## src/rtl/sap_1_controller_sequencer_pkg.sv

```systemverilog
// Shared constants for the SAP-1 controller/sequencer: opcodes, control words,
// CON bit positions and the one-hot T-state encoding.
package sap_1_controller_sequencer_pkg;

    localparam int OP_W  = 4;
    localparam int CON_W = 12;

    // Opcodes (IR upper nibble)
    localparam logic [OP_W-1:0] OP_LDA = 4'b0000;
    localparam logic [OP_W-1:0] OP_ADD = 4'b0001;
    localparam logic [OP_W-1:0] OP_SUB = 4'b0010;
    localparam logic [OP_W-1:0] OP_OUT = 4'b1110;
    localparam logic [OP_W-1:0] OP_HLT = 4'b1111;

    // Control words {Cp,Ep,Lm_n,Ce_n,Li_n,Ei_n,La_n,Ea,Su,Eu,Lb_n,Lo_n}
    localparam logic [CON_W-1:0] CW_FETCH_T1 = 12'h5E3;
    localparam logic [CON_W-1:0] CW_FETCH_T2 = 12'hBE3;
    localparam logic [CON_W-1:0] CW_FETCH_T3 = 12'h263;
    localparam logic [CON_W-1:0] CW_LDA_T4   = 12'h1A3;
    localparam logic [CON_W-1:0] CW_LDA_T5   = 12'h2C3;
    localparam logic [CON_W-1:0] CW_ALU_T4   = 12'h1A3;
    localparam logic [CON_W-1:0] CW_ALU_T5   = 12'h2E1;
    localparam logic [CON_W-1:0] CW_ADD_T6   = 12'h3C7;
    localparam logic [CON_W-1:0] CW_SUB_T6   = 12'h3CF;
    localparam logic [CON_W-1:0] CW_OUT_T4   = 12'h3F2;
    localparam logic [CON_W-1:0] CW_NOP      = 12'h3E3;

    // CON bit indices
    localparam int CON_CP   = 11;
    localparam int CON_EP   = 10;
    localparam int CON_LM_N = 9;
    localparam int CON_CE_N = 8;
    localparam int CON_LI_N = 7;
    localparam int CON_EI_N = 6;
    localparam int CON_LA_N = 5;
    localparam int CON_EA   = 4;
    localparam int CON_SU   = 3;
    localparam int CON_EU   = 2;
    localparam int CON_LB_N = 1;
    localparam int CON_LO_N = 0;

    // One-hot ring states
    typedef enum logic [5:0] {
        T1 = 6'b000001,
        T2 = 6'b000010,
        T3 = 6'b000100,
        T4 = 6'b001000,
        T5 = 6'b010000,
        T6 = 6'b100000
    } t_state_e;

    // True for opcodes the decoder does not know
    function automatic logic is_undefined_op(logic [OP_W-1:0] op);
        return !(op == OP_LDA || op == OP_ADD || op == OP_SUB ||
                 op == OP_OUT || op == OP_HLT);
    endfunction

endpackage

```

## src/rtl/sap_1_ring_counter.sv

```systemverilog
// One-hot T1..T6 ring counter with advance and restart-to-T1 controls.
// Restart wins over Adv; an illegal state recovers to T1.
module sap_1_ring_counter
    import sap_1_controller_sequencer_pkg::*;
(
    input  logic       Clk,
    input  logic       Clr_n,
    input  logic       Adv,
    input  logic       Restart,
    output logic [5:0] T
);

    t_state_e state_q, state_d;

    // Next ring position: restart, hold, or rotate one step
    always_comb begin
        state_d = state_q;
        if (Restart) begin
            state_d = T1;
        end else if (Adv) begin
            case (state_q)
                T1:      state_d = T2;
                T2:      state_d = T3;
                T3:      state_d = T4;
                T4:      state_d = T5;
                T5:      state_d = T6;
                T6:      state_d = T1;
                default: state_d = T1;
            endcase
        end
    end

    // State register with synchronous active-low clear
    always_ff @(posedge Clk) begin
        if (!Clr_n) state_q <= T1;
        else        state_q <= state_d;
    end

    assign T = state_q;

endmodule

```

## src/rtl/sap_1_controller_sequencer.sv

```systemverilog
// SAP-1 controller/sequencer: ring counter, opcode decoder, halt flag.
// Optional macro SAP_1_CTRL_VARIABLE_CYCLE_EN returns to T1 early when the
// remaining T states would only be NOP (LDA after T5, OUT/undefined after T4).
module sap_1_controller_sequencer
    import sap_1_controller_sequencer_pkg::*;
(
    input  logic             Clk,
    input  logic             Clr_n,
    input  logic [OP_W-1:0]  Opcode,
    output logic [CON_W-1:0] CON,
    output logic             Cp,
    output logic             Ep,
    output logic             Hlt,
    output logic [5:0]       T
);

    logic [5:0]       t;
    logic             halted_q;
    logic             hlt_at_t4;
    logic             adv;
    logic             restart;
    logic [CON_W-1:0] con_dec;

    sap_1_ring_counter u_ring (
        .Clk     (Clk),
        .Clr_n   (Clr_n),
        .Adv     (adv),
        .Restart (restart),
        .T       (t)
    );

    // Fresh HLT decode; once halted the flag alone holds the machine
    assign hlt_at_t4 = (t == T4) && (Opcode == OP_HLT) && !halted_q;
    assign adv       = !halted_q && !hlt_at_t4;

`ifdef SAP_1_CTRL_VARIABLE_CYCLE_EN
    assign restart = !halted_q &&
                     (((t == T5) && (Opcode == OP_LDA)) ||
                      ((t == T4) && ((Opcode == OP_OUT) || is_undefined_op(Opcode))));
`else
    assign restart = 1'b0;
`endif

    // Control-word decode from current T state and opcode
    always_comb begin
        con_dec = CW_NOP;
        case (t)
            T1: con_dec = CW_FETCH_T1;
            T2: con_dec = CW_FETCH_T2;
            T3: con_dec = CW_FETCH_T3;
            T4: begin
                case (Opcode)
                    OP_LDA:  con_dec = CW_LDA_T4;
                    OP_ADD:  con_dec = CW_ALU_T4;
                    OP_SUB:  con_dec = CW_ALU_T4;
                    OP_OUT:  con_dec = CW_OUT_T4;
                    default: con_dec = CW_NOP;
                endcase
            end
            T5: begin
                case (Opcode)
                    OP_LDA:  con_dec = CW_LDA_T5;
                    OP_ADD:  con_dec = CW_ALU_T5;
                    OP_SUB:  con_dec = CW_ALU_T5;
                    default: con_dec = CW_NOP;
                endcase
            end
            T6: begin
                case (Opcode)
                    OP_ADD:  con_dec = CW_ADD_T6;
                    OP_SUB:  con_dec = CW_SUB_T6;
                    default: con_dec = CW_NOP;
                endcase
            end
            default: con_dec = CW_NOP;
        endcase
    end

    // Halt flag: set on HLT in T4, cleared only by Clr_n
    always_ff @(posedge Clk) begin
        if (!Clr_n)         halted_q <= 1'b0;
        else if (hlt_at_t4) halted_q <= 1'b1;
    end

    assign CON = halted_q ? CW_NOP : con_dec;
    assign Cp  = CON[CON_CP];
    assign Ep  = CON[CON_EP];
    assign Hlt = halted_q | hlt_at_t4;
    assign T   = t;

endmodule
```

## config.mk

```make
export PLATFORM = ihp-sg13g2
export DESIGN_NAME = sap_1_controller_sequencer
export DESIGN_NICKNAME = d
export VERILOG_FILES = /design/src/rtl/sap_1_controller_sequencer_pkg.sv /design/src/rtl/sap_1_ring_counter.sv /design/src/rtl/sap_1_controller_sequencer.sv
export SDC_FILE = /design/constraint.sdc
export NUM_CORES = 1
export LEC_CHECK = 0
export ABC_CLOCK_PERIOD_IN_PS = 2300
export BUFFER_PORTS_ARGS = -buffer_cell sg13g2_buf_2
export CAP_MARGIN = 0
export CORE_AREA = 18 18 81 84
export DETAILED_ROUTE_END_ITERATION = 7
export DIE_AREA = 0 0 99 102
export MAX_ROUTING_LAYER = Metal4
export SLEW_MARGIN = 10
export SYNTH_ARGS = -nofsm -noshare
export SYNTH_HDL_FRONTEND = slang
export SYNTH_SLANG_ARGS = --single-unit
```

## constraint.sdc

```tcl
create_clock -name Clk -period 2.3 [get_ports Clk]
set_input_delay 0.46 -clock Clk [delete_from_list [all_inputs] [get_ports Clk]]
set_output_delay 0.46 -clock Clk [all_outputs]
set_load 0.1 [all_outputs]
```

Yosys cells after proc, flatten, opt, wreduce, memory -nomap -nowiden
Cells that the tools add are included.
{ "totals": {"regBits": 7, "inputBits": 6, "out_inout_bits": 21} }
{ "classes": {"n_eq_ne": 10, "muxes": 6, "bitwise": 1, "reduce_logical": 8} }
{ "op_table": {"columns": ["operator", "n"], "rows": [
  ["$pmux 12 s6", 1],
  ["$pmux 6 s5", 1],
  ["$pmux 10 s2", 1],
  ["$pmux 9 s2", 1],
  ["$mux 12", 1],
  ["$pmux 6 s2", 1],
  ["$eq 4x4->1 const B", 2],
  ["$eq 6x1->1 const B", 1],
  ["$eq 6x2->1 const B", 1],
  ["$eq 6x3->1 const B", 1],
  ["$eq 6x4->1 const B", 1],
  ["$eq 6x5->1 const B", 1],
  ["$eq 6x6->1 const B", 1],
  ["$eq 4x1->1 const B", 1],
  ["$eq 4x2->1 const B", 1],
  ["$logic_not 4->1", 1],
  ["$logic_and 1x1->1", 3],
  ["$reduce_or 3->1", 1],
  ["$logic_not 1->1", 2],
  ["$reduce_or 2->1", 1],
  ["$or 1x1->1", 1]
]} }

Longest topological paths before layout
Gate-level depths: netlist of run 1.
{ "depth": {"depth_word": 5, "depth_mapped": 6} }

By module
Synthesis of run 1 repeated with hierarchy kept, for this count alone.
{ "unflattened": {"cells_unflattened": 93, "hier_area_um2": 1204.7} }
{ "modules_own_cells": {"columns": ["module", "n_inst", "cells_each", "area_each_um2", "seq_area_each_um2"], "rows": [
  ["sap_1_ring_counter", 1, 39, 644.1, 293.9],
  ["sap_1_controller_sequencer", 1, 54, 560.6, 49.0]
]} }

Least setup slack after synthesis of run 1
No wires, ideal clock.
{ "synth_timing": {"path_type": "flip-flop to output port", "from": "reg u_ring.state_q[0] (netlist: u_ring.T[0])", "to": "out CON[2]", "arrival_ns": 2.113, "required_time_ns": 1.840, "setup_slack_ns": -0.273, "path_stages_with_launch": 5, "n_path_buf": 1, "path_cell_list": "dfrbpq_1 -> buf_8 -> nor3_2 -> nand3_1 -> nor4_1"} }
{ "synth_between": {"elab_chain_len": 3} }
{ "synth_lines": {"columns": ["element", "line_no", "source"], "rows": [
  ["from (decl)", "sap_1_ring_counter.sv:13", "t_state_e state_q, state_d;"],
  ["from (signal assigned)", "sap_1_ring_counter.sv:36", "else state_q <= state_d;"],
  ["$eq 6x6->1 (tied with other cells)", "sap_1_controller_sequencer.sv:47", "case (t)"],
  ["$pmux 12 s6 *", "sap_1_controller_sequencer.sv:47", null],
  ["$mux 12 *", "sap_1_controller_sequencer.sv:85", "assign CON = halted_q ? CW_NOP : con_dec;"],
  ["to (decl)", "sap_1_controller_sequencer.sv:10", "output logic [CON_W-1:0] CON,"]
]} }
Mark *: on every way between the ends. The rest lies on a longest branch, timed or not.

Worst setup path after layout of run 1
{ "layout_timing": {"from": "reg u_ring.state_q[2] (netlist: u_ring.T[2])", "to": "out CON[6]"} }
The elaborated chain is that of the path after synthesis.

==> flow_summary.ini, run 1 <==
[outcome]
status = finished, final reports clean

[global_route]
grt_pass1_vias = 814
grt_max_degree = 9
grt_usage = 0.0582
grt_pass1_wl_um = 4940
antenna_found_initial = 0
grt_overflow = 0

[setup_path]
critPathCapture = CON[6]
start_kind = flop
reg2reg_depth = 5
r2r_end = u_ring.T[4]$_SDFFE_PN0P_
r2r_slack_ns = 1.20
end_kind = primary output
setup.worst_path.class = reg2out
reg2reg_from = u_ring.T[2]$_SDFFE_PN0P_
worstSetupStartpoint = u_ring.T[2]$_SDFFE_PN0P_
arrival_ns = 1.37
cp_max_fo = 8
cp.required_ns = 1.84

[placement]
place.gp.congestion = 0.559
place_inst = 133
placed_area_um2 = 1560
pre_cts_ws_ns = 0.534
portBuffers = 26
dpl.hpwl_um = 2520

[cts]
cts_made_buffers = 3
cts_hold_buf = 0
clk_pin_slew_ns = 0.05
htree_levels = 1
clkSinkCount = 7
postCtsSetupBuffers = 0
clk_path_buf_depth = 2
cts.repair.resized = 0
clockRootBuffer = buf_2
clk_latency_ns = 0.15
cts_tree = done

[detailed_routing]
metal4WireLength_um = 97
num_vias = 835
wl_per_cell_um = 22.1
wl_metal3_um = 1340
ant_nets = 0
first_pass_iters = 4
route.layer.metal2.wl_um = 1590
drtIter0Drc = 43
drt_wl_total_um = 3030
drc_errors = 0
via_per_inst = 6.09

[synth]
ys_ff_latch = 7
synth.top_cell.area_share = 0.254
netlist_area_um2 = 1350
synth_ff_type = dfrbpq_1
avgSynthCellArea_um2 = 13.1
ys_top_cells_by_count = 10 x o21ai_1, 9 x nor2_1, 7 x dfrbpq_1
yosys-top-cells-area = dfrbpq_1 25%, o21ai_1 6.7%, nand4_1 4.8%
yosysMostFrequentCell = o21ai_1
yosysUniqueCellTypes = 33
synth_top_cell_by_area = dfrbpq_1
ys_warn_count = 1
yosysSeqAreaShare = 0.254
synthCells = 103

[timing]
slew_headroom = 0.885
whs_ns = 0.335
fin_worst_skew_ns = 0.00589
period_share = 0.796
report.final.setup_viol = 0
fin_crit_ns = 1.83
timing.final.ws_setup_ns = 0.470
slew_violations = 0
timing.fmax_ghz = 0.546
hold_viol_final = 0
drv_fanout = 0
tightest_slew_ns = 0.288
rsz0062_at_grt = no

[power_and_ir_drop]
p_leak_nw = 152
power_density_nw_per_um2 = 317
ir_drop_mv = 1.60

[cells_and_area]
multi_input_area_um2 = 853
post-route-util = 0.397
fin_area_um2 = 1590
fillers = 286
regArea_um2 = 345
fin_nets = 144
stdcell_count = 137
drive_gt1_frac = 0.277
area_delta_synth_final_pct = 18.0
num_antenna_cells = 0

[floorplan]
dieArea_um2 = 10100
core_area_um2 = 4010
dieHeight_um = 102
ioPinCount = 27
start_util = 0.336
n_tap_cell = 0
rows = 17
die_w_um = 99

[flow_run]
maxCapViolations = 0

[hold_path]
holdCritStartpoint = u_ring.T[3]$_SDFFE_PN0P_
hold_path.class = reg2reg
hold_depth = 2
-- worst max-delay path, cell delays in order, from the launching register on --
cell	delay [ns]
dfrbpq_1	0.22
buf_1	0.17
nand2b_1	0.19
or3_1	0.17
o21ai_1	0.14
nand4_1	0.13
buf_2	0.22
-- per-stage QoR --
stage,total power [mW],setup TNS [ns]
6_report,0.504,0
3_3_place_gp,0.449,0
2_1_floorplan,0.410,-0.546
5_1_grt,0.526,0
4_1_cts,0.506,0
3_5_place_dp,0.451,0
-- cells in the final DEF (no fill, tap or decap), types with 2 or more instances in the layout --
master / Yosys / layout
a21oi_1: 4 / 4
a22oi_1: 3 / 3
and2_1: 3 / 3
and4_1: 2 / 2
buf_1: 3 / 7
buf_2: 1 / 29
dfrbpq_1: 7 / 6
inv_1: 3 / 4
nand2_1: 6 / 6
nand2b_1: 2 / 2
nand3_1: 4 / 4
nand4_1: 6 / 6
nor2_1: 9 / 9
nor2_2: 3 / 3
nor2b_1: 4 / 4
nor3_1: 3 / 3
nor3_2: 3 / 3
nor4_1: 4 / 4
o21ai_1: 10 / 10
or2_1: 3 / 3
or3_1: 2 / 2
or4_1: 2 / 2
tiehi: 1 / 7
xor2_1: 3 / 3
-- cell families (layout without fill, tap and decap cells) --
| logic type | Yosys count | count (layout) | synth area share |
|---|---|---|---|
| compound gates | 19 | 19 | 0.139 |
| simple gates | 58 | 58 | 0.437 |
| other cells | 1 | 7 | 0.00538 |
| mux | 1 | 1 | 0.0135 |
| buf+inv | 13 | 41 | 0.108 |
| xor+xnor | 4 | 4 | 0.0431 |
| flops | 7 | 7 | 0.254 |
-- how the worst min path moves through the flow --
stage,endpoint
floorplan,u_ring.T[5]$_SDFFE_PN0P_
global placement,u_ring.T[3]$_SDFFE_PN0P_
detailed placement,u_ring.T[3]$_SDFFE_PN0P_
CTS,u_ring.T[3]$_SDFFE_PN0P_
global route,u_ring.T[3]$_SDFFE_PN0P_
finish,u_ring.T[3]$_SDFFE_PN0P_
-- power by group --
group / internal, mW / total [mW] / switching [mW]
sequential: 0.172 / 0.178 / 0.00645
combinational: 0.0638 / 0.271 / 0.207
clock: 0.0270 / 0.0551 / 0.0279
-- registers in the layout, indices dropped and copies added, names as in the netlist --
register / count
halted_q: 1
u_ring.T: 6
-- layout make-up --
| cell class | count | area share |
|---|---|---|
| sequential | 7 | 0.217 |
| clock inverter | 1 | 0.00342 |
| clock buffer | 3 | 0.0171 |
| inverter | 4 | 0.0148 |
| tie | 7 | 0.0319 |
| multi-input combinational | 82 | 0.536 |
| timing repair buffer | 33 | 0.180 |
-- per-layer routing --
metal / part of all wire / vias up / track usage
Metal1: - / 432 / -
Metal2: 0.53 / 376 / 0.114
Metal3: 0.44 / 27 / 0.0598
Metal4: 0.032 / 0 / 0
Metal5: 0 / - / -
Note: power is estimated with default switching activity, not from simulation.
==> run 2, diff against run 1 <==
--- a/config.mk
+++ b/config.mk
@@ -5,7 +5,8 @@
 export SDC_FILE = /design/constraint.sdc
 export NUM_CORES = 1
 export LEC_CHECK = 0
-export ABC_CLOCK_PERIOD_IN_PS = 2300
+export ABC_AREA = 1
+export ABC_CLOCK_PERIOD_IN_PS = 1700
 export BUFFER_PORTS_ARGS = -buffer_cell sg13g2_buf_2
 export CAP_MARGIN = 0
 export CORE_AREA = 18 18 81 84
==> constraint.sdc (replaced) <==
create_clock -name Clk -period 1.7 [get_ports Clk]
set_input_delay 0.34 -clock Clk [delete_from_list [all_inputs] [get_ports Clk]]
set_output_delay 0.34 -clock Clk [all_outputs]
set_load 0.1 [all_outputs]
==> flow_summary.ini, run 2 <==
[power_and_ir_drop]
intPower_uw = 334
ir_drop_mv = 6.33
p_leak_nw = 162
p_switching_uw = 319
switching_share = 0.488
power_density_nw_per_um2 = 445
p_comb_frac = 0.516
seqPwrFrac = 0.370
pwr-share-clk = 0.114

[cts]
clk_path_buf_depth = 2
clk_latency_ns = 0.15
postCtsSetupBuffers = 0
htree_levels = 1
cts.repair.resized = 0
cts_tree = done
clk_pin_slew_ns = 0.05
clockRootBuffer = buf_2
cts_hold_buf = 0
clkSinkCount = 7
cts_made_buffers = 3

[synth]
yosysSeqAreaShare = 0.316
synth_ff_type = dfrbpq_1
synthMuxAreaShare = 0
synth_comb_area_leader = simple AND/OR/NAND/NOR gates
synth-compound-area-share = 0.0502
yosys-top-cells-area = dfrbpq_1 32%, nand2_1 15%, nand3_1 11%
netlist_area_um2 = 1090
synth-simple-area-share = 0.540
ys_top_cells_by_count = 22 x nand2_1, 16 x nor2_1, 13 x nand3_1
synthCells = 100
yosysMostFrequentCell = nand2_1
yosysUniqueCellTypes = 18
synth.top_cell.area_share = 0.316
synth_xor_area_frac = 0
avgSynthCellArea_um2 = 10.9
ys_warn_count = 1
ys_ff_latch = 7
synth_top_cell_by_area = dfrbpq_1

[timing]
slew_violations = 0
rsz0062_at_grt = no
slew_headroom = 0.897
period_share = 0.905
report.final.setup_viol = 0
whs_ns = 0.331
setup_tns_ns = 0
fin_crit_ns = 1.54
timing.fmax_ghz = 0.650
drv_fanout = 0
fin_worst_skew_ns = 0.000490
tightest_slew_ns = 0.259
hold_viol_final = 0

[detailed_routing]
drtIter0Drc = 53
drt_wl_total_um = 2550
first_pass_iters = 4
drc_errors = 0
via_per_inst = 4.87
num_vias = 658
wl_per_cell_um = 18.9
ant_nets = 0

[placement]
placed_area_um2 = 1430
portBuffers = 26
place.gp.congestion = 0.584
dpl.hpwl_um = 2210

[global_route]
grt_max_degree = 8
grt_usage = 0.0505
grt_pass1_wl_um = 4170
antenna_found_initial = 0
grt_pass1_vias = 714
grt_overflow = 0

[setup_path]
end_kind = primary output
cp_max_fo = 5
start_kind = flop
setup.worst_path.class = reg2out
arrival_ns = 1.20
cp.required_ns = 1.36

[floorplan]
rows = 17
start_util = 0.271
ioPinCount = 27
die_w_um = 99
core_area_um2 = 4010
dieHeight_um = 102
dieArea_um2 = 10100
n_tap_cell = 0

[cells_and_area]
fin_area_um2 = 1470
fin_nets = 142
post-route-util = 0.366
fillers = 285
final_cell_mix = 29 x buf_2, 21 x nand2_1, 13 x nor2_1, 13 x nand3_1, 11 x inv_1
layout_commonest_cell = buf_2
largest_reg_flops = 6
num_antenna_cells = 0
drive_gt1_frac = 0.393
area_delta_synth_final_pct = 35.1

[flow_run]
maxCapViolations = 0

[outcome]
status = finished, final reports clean

[hold_path]
hold_path.class = reg2reg
run 2: changes by cell type in the layout (fill, tap and decap cells not counted), moves of 4 or more:
cell and change:
nand2_1 +15, nand3_1 +9, o21ai_1 -9, inv_1 +7
buf_1 -5, dfrbpq_1 -5, dfrbpq_2 +5, nor2_1 +4
nor4_1 -4
run 2: worst paths after layout:
check | from | to | slack, ns | cells past startpoint
max | u_ring.T[0]$_SDFFE_PN1P_ | CON[5] | 0.16 | 8
min | u_ring.T[1]$_SDFFE_PN0P_ | u_ring.T[1]$_SDFFE_PN0P_ | 0.33 | 2
max reg2reg | u_ring.T[0]$_SDFFE_PN1P_ | u_ring.T[4]$_SDFFE_PN0P_ | 0.66 | 7
min reg2reg | u_ring.T[1]$_SDFFE_PN0P_ | u_ring.T[1]$_SDFFE_PN0P_ | 0.33 | 2
run 2: final cells by class:
| class | count | area [um^2] | share of cell area |
|---|---|---|---|
| Multi-Input combinational cell | 76 | 699 | 0.476 |
| Inverter | 13 | 79.8 | 0.0545 |
| Clock inverter | 1 | 5.44 | 0.00371 |
| Tie cell | 7 | 50.8 | 0.0347 |
| Sequential cell | 7 | 354 | 0.241 |
| Timing Repair Buffer | 28 | 250 | 0.171 |
| Clock buffer | 3 | 27.2 | 0.0186 |
run 2: stage by stage:
step / setup WS, ns / total power, mW / cells
after global routing: 0.0299 / 0.682 / 135
after CTS: 0.158 / 0.658 / 135
after detailed placement: 0.209 / 0.585 / 131
after global placement: 0.224 / 0.585 / 131
after floorplan: -0.107 / 0.528 / 106
final: 0.161 / 0.653 / 135
run 2: logic make-up (layout without fill, tap and decap cells):
| group | count (synthesis) | in the layout |
|---|---|---|
| flops | 7 | 7 |
| simple gates | 70 | 70 |
| buf+inv | 16 | 45 |
| compound gates | 6 | 6 |
| other cells | 1 | 7 |
run 2: power groups by stage:
| stage | Clock [mW] | Sequential, mW | Combinational, mW |
|---|---|---|---|
| floorplan | 0 | 0.275 | 0.254 |
| global route | 0.0845 | 0.242 | 0.356 |
| CTS | 0.0757 | 0.242 | 0.340 |
| detailed placement | 0 | 0.245 | 0.340 |
| finish | 0.0746 | 0.242 | 0.337 |
| global placement | 0 | 0.245 | 0.340 |
run 2: layer usage:
layer | vias to the layer above | wire (um) | global-route usage
Metal2 | 266 | 1550 | 0.0978
Metal3 | 4 | 971 | 0.0531
Metal4 | 0 | 23 | 0
Metal1 | 388 | - | -
Metal5 | - | 0 | -
run 2: worst max-delay path, cell delays in order, from the launching register on:
cell and delay, ns:
dfrbpq_2 0.21, nor2_2 0.11, nand4_1 0.25, inv_1 0.10, nand2_1 0.06, nand2_1 0.04, nor2_1 0.03, nand2_1 0.03
buf_2 0.21
==> run 3, diff against run 2 <==
--- a/config.mk
+++ b/config.mk
@@ -10,9 +10,12 @@
 export BUFFER_PORTS_ARGS = -buffer_cell sg13g2_buf_2
 export CAP_MARGIN = 0
 export CORE_AREA = 18 18 81 84
+export CTS_CLUSTER_SIZE = 8
 export DETAILED_ROUTE_END_ITERATION = 7
 export DIE_AREA = 0 0 99 102
+export HOLD_SLACK_MARGIN = 0.02
 export MAX_ROUTING_LAYER = Metal4
+export PLACE_DENSITY = 0.53
 export SLEW_MARGIN = 10
 export SYNTH_ARGS = -nofsm -noshare
 export SYNTH_HDL_FRONTEND = slang
==> flow_summary.ini, run 3 (same netlist as run 2, synthesis figures left out) <==
[outcome]
status = finished, final reports clean

[global_route]
grt_max_degree = 8
grt_overflow = 0
grt_usage = 0.0523
antenna_found_initial = 0
grt_pass1_vias = 751
grt_pass1_wl_um = 4280

[timing]
hold_viol_final = 0
drv_fanout = 0
fin_crit_ns = 1.51
tightest_slew_ns = 0.225
report.final.setup_viol = 0
setup_tns_ns = 0
fin_worst_skew_ns = 0.00151
timing.fmax_ghz = 0.661
slew_headroom = 0.910
rsz0062_at_grt = no
slew_violations = 0
period_share = 0.889

[setup_path]
end_kind = primary output
start_kind = flop
setup.worst_path.class = reg2out
path_buf_inv = 2
crit_chain = nand2b_1 > a21oi_2 > nor3_1 > inv_1 > nand3_1 > buf_2
cp_max_fo = 5
critical-path-slowest-cell = dfrbpq_2
critPathTopFamily = simple AND/OR/NAND/NOR gates
arrival_ns = 1.17
cp.required_ns = 1.36
cpPeakStageDelay_ns = 0.22

[floorplan]
die_w_um = 99
n_tap_cell = 0
rows = 17
dieHeight_um = 102
ioPinCount = 27
core_area_um2 = 4010
start_util = 0.271
dieArea_um2 = 10100

[cells_and_area]
post-route-util = 0.366
largest_reg_flops = 6
fin_nets = 142
drive_gt1_frac = 0.393
area_delta_synth_final_pct = 35.1
final_cell_mix = 29 x buf_2, 21 x nand2_1, 13 x nor2_1, 13 x nand3_1, 11 x inv_1
fillers = 279
num_antenna_cells = 0
layout_commonest_cell = buf_2

[detailed_routing]
drc_errors = 0
num_vias = 680
ant_nets = 0
via_per_inst = 5.04
wl_per_cell_um = 19.2
drtIter0Drc = 42
drt_wl_total_um = 2590
first_pass_iters = 4

[cts]
cts_hold_buf = 0
cts.repair.resized = 0
cts_made_buffers = 3
htree_levels = 1
clk_latency_ns = 0.15
postCtsSetupBuffers = 0
clkSinkCount = 7
clk_pin_slew_ns = 0.05
clk_path_buf_depth = 2
cts_tree = done
clockRootBuffer = buf_2

[power_and_ir_drop]
ir_drop_mv = 1.75
power_density_nw_per_um2 = 446
p_leak_nw = 163

[hold_path]
hold_path.class = reg2reg

[placement]
portBuffers = 26
place.gp.congestion = 0.593
dpl.hpwl_um = 2240

[flow_run]
maxCapViolations = 0
[run 3: per-layer routing]
metal,wire (um),GRT usage,vias up
Metal5,0,-,-
Metal4,13,0,0
Metal3,1070,0.0569,4
Metal2,1510,0.0987,288
Metal1,-,-,388
[run 3: final cells by class]
type | count | area (um^2) | share of cell area
multi-input combinational | 76 | 699 | 0.476
sequential | 7 | 354 | 0.241
timing repair buffer | 28 | 250 | 0.171
inverter | 13 | 79.8 | 0.0545
tie | 7 | 50.8 | 0.0347
clock buffer | 3 | 27.2 | 0.0186
clock inverter | 1 | 5.44 | 0.00371
[run 3: final timing paths]
check,slack (ns),depth (start not counted),end,startpoint
hold / removal,0.32,2,u_ring.T[4]$_SDFFE_PN0P_,u_ring.T[4]$_SDFFE_PN0P_
setup reg to reg,0.69,7,u_ring.T[3]$_SDFFE_PN0P_,u_ring.T[0]$_SDFFE_PN1P_
setup / recovery,0.19,6,CON[6],u_ring.T[0]$_SDFFE_PN1P_
hold reg to reg,0.32,2,u_ring.T[4]$_SDFFE_PN0P_,u_ring.T[4]$_SDFFE_PN0P_
[run 3: worst reg2reg max path: stages (launching register included)]
cell and delay [ns]:
dfrbpq_2 0.21, nor2_2 0.11, nand2_2 0.09, nor2_2 0.09
nand3_1 0.15, nand2_2 0.12, nand3_1 0.09, nand2_1 0.05
[run 3: metrics by stage]
stage / cells / hold WS [ns] / power [mW] / instance area, um^2 / worst slack [ns]
floorplan: 106 / 0.410 / 0.528 / 1220 / -0.107
global placement: 131 / 0.310 / 0.585 / 1430 / 0.234
detailed placement: 131 / 0.316 / 0.586 / 1430 / 0.213
CTS: 135 / 0.330 / 0.661 / 1470 / 0.151
global route: 135 / 0.351 / 0.685 / 1470 / 0.0155
finish: 135 / 0.323 / 0.655 / 1470 / 0.188
[run 3: power by group]
| part | switching (mW) | total, mW | internal, mW |
|---|---|---|---|
| combinational | 0.274 | 0.337 | 0.0627 |
| sequential | 0.00789 | 0.242 | 0.235 |
| clock | 0.0386 | 0.0754 | 0.0366 |
| total | 0.321 | 0.655 | 0.334 |
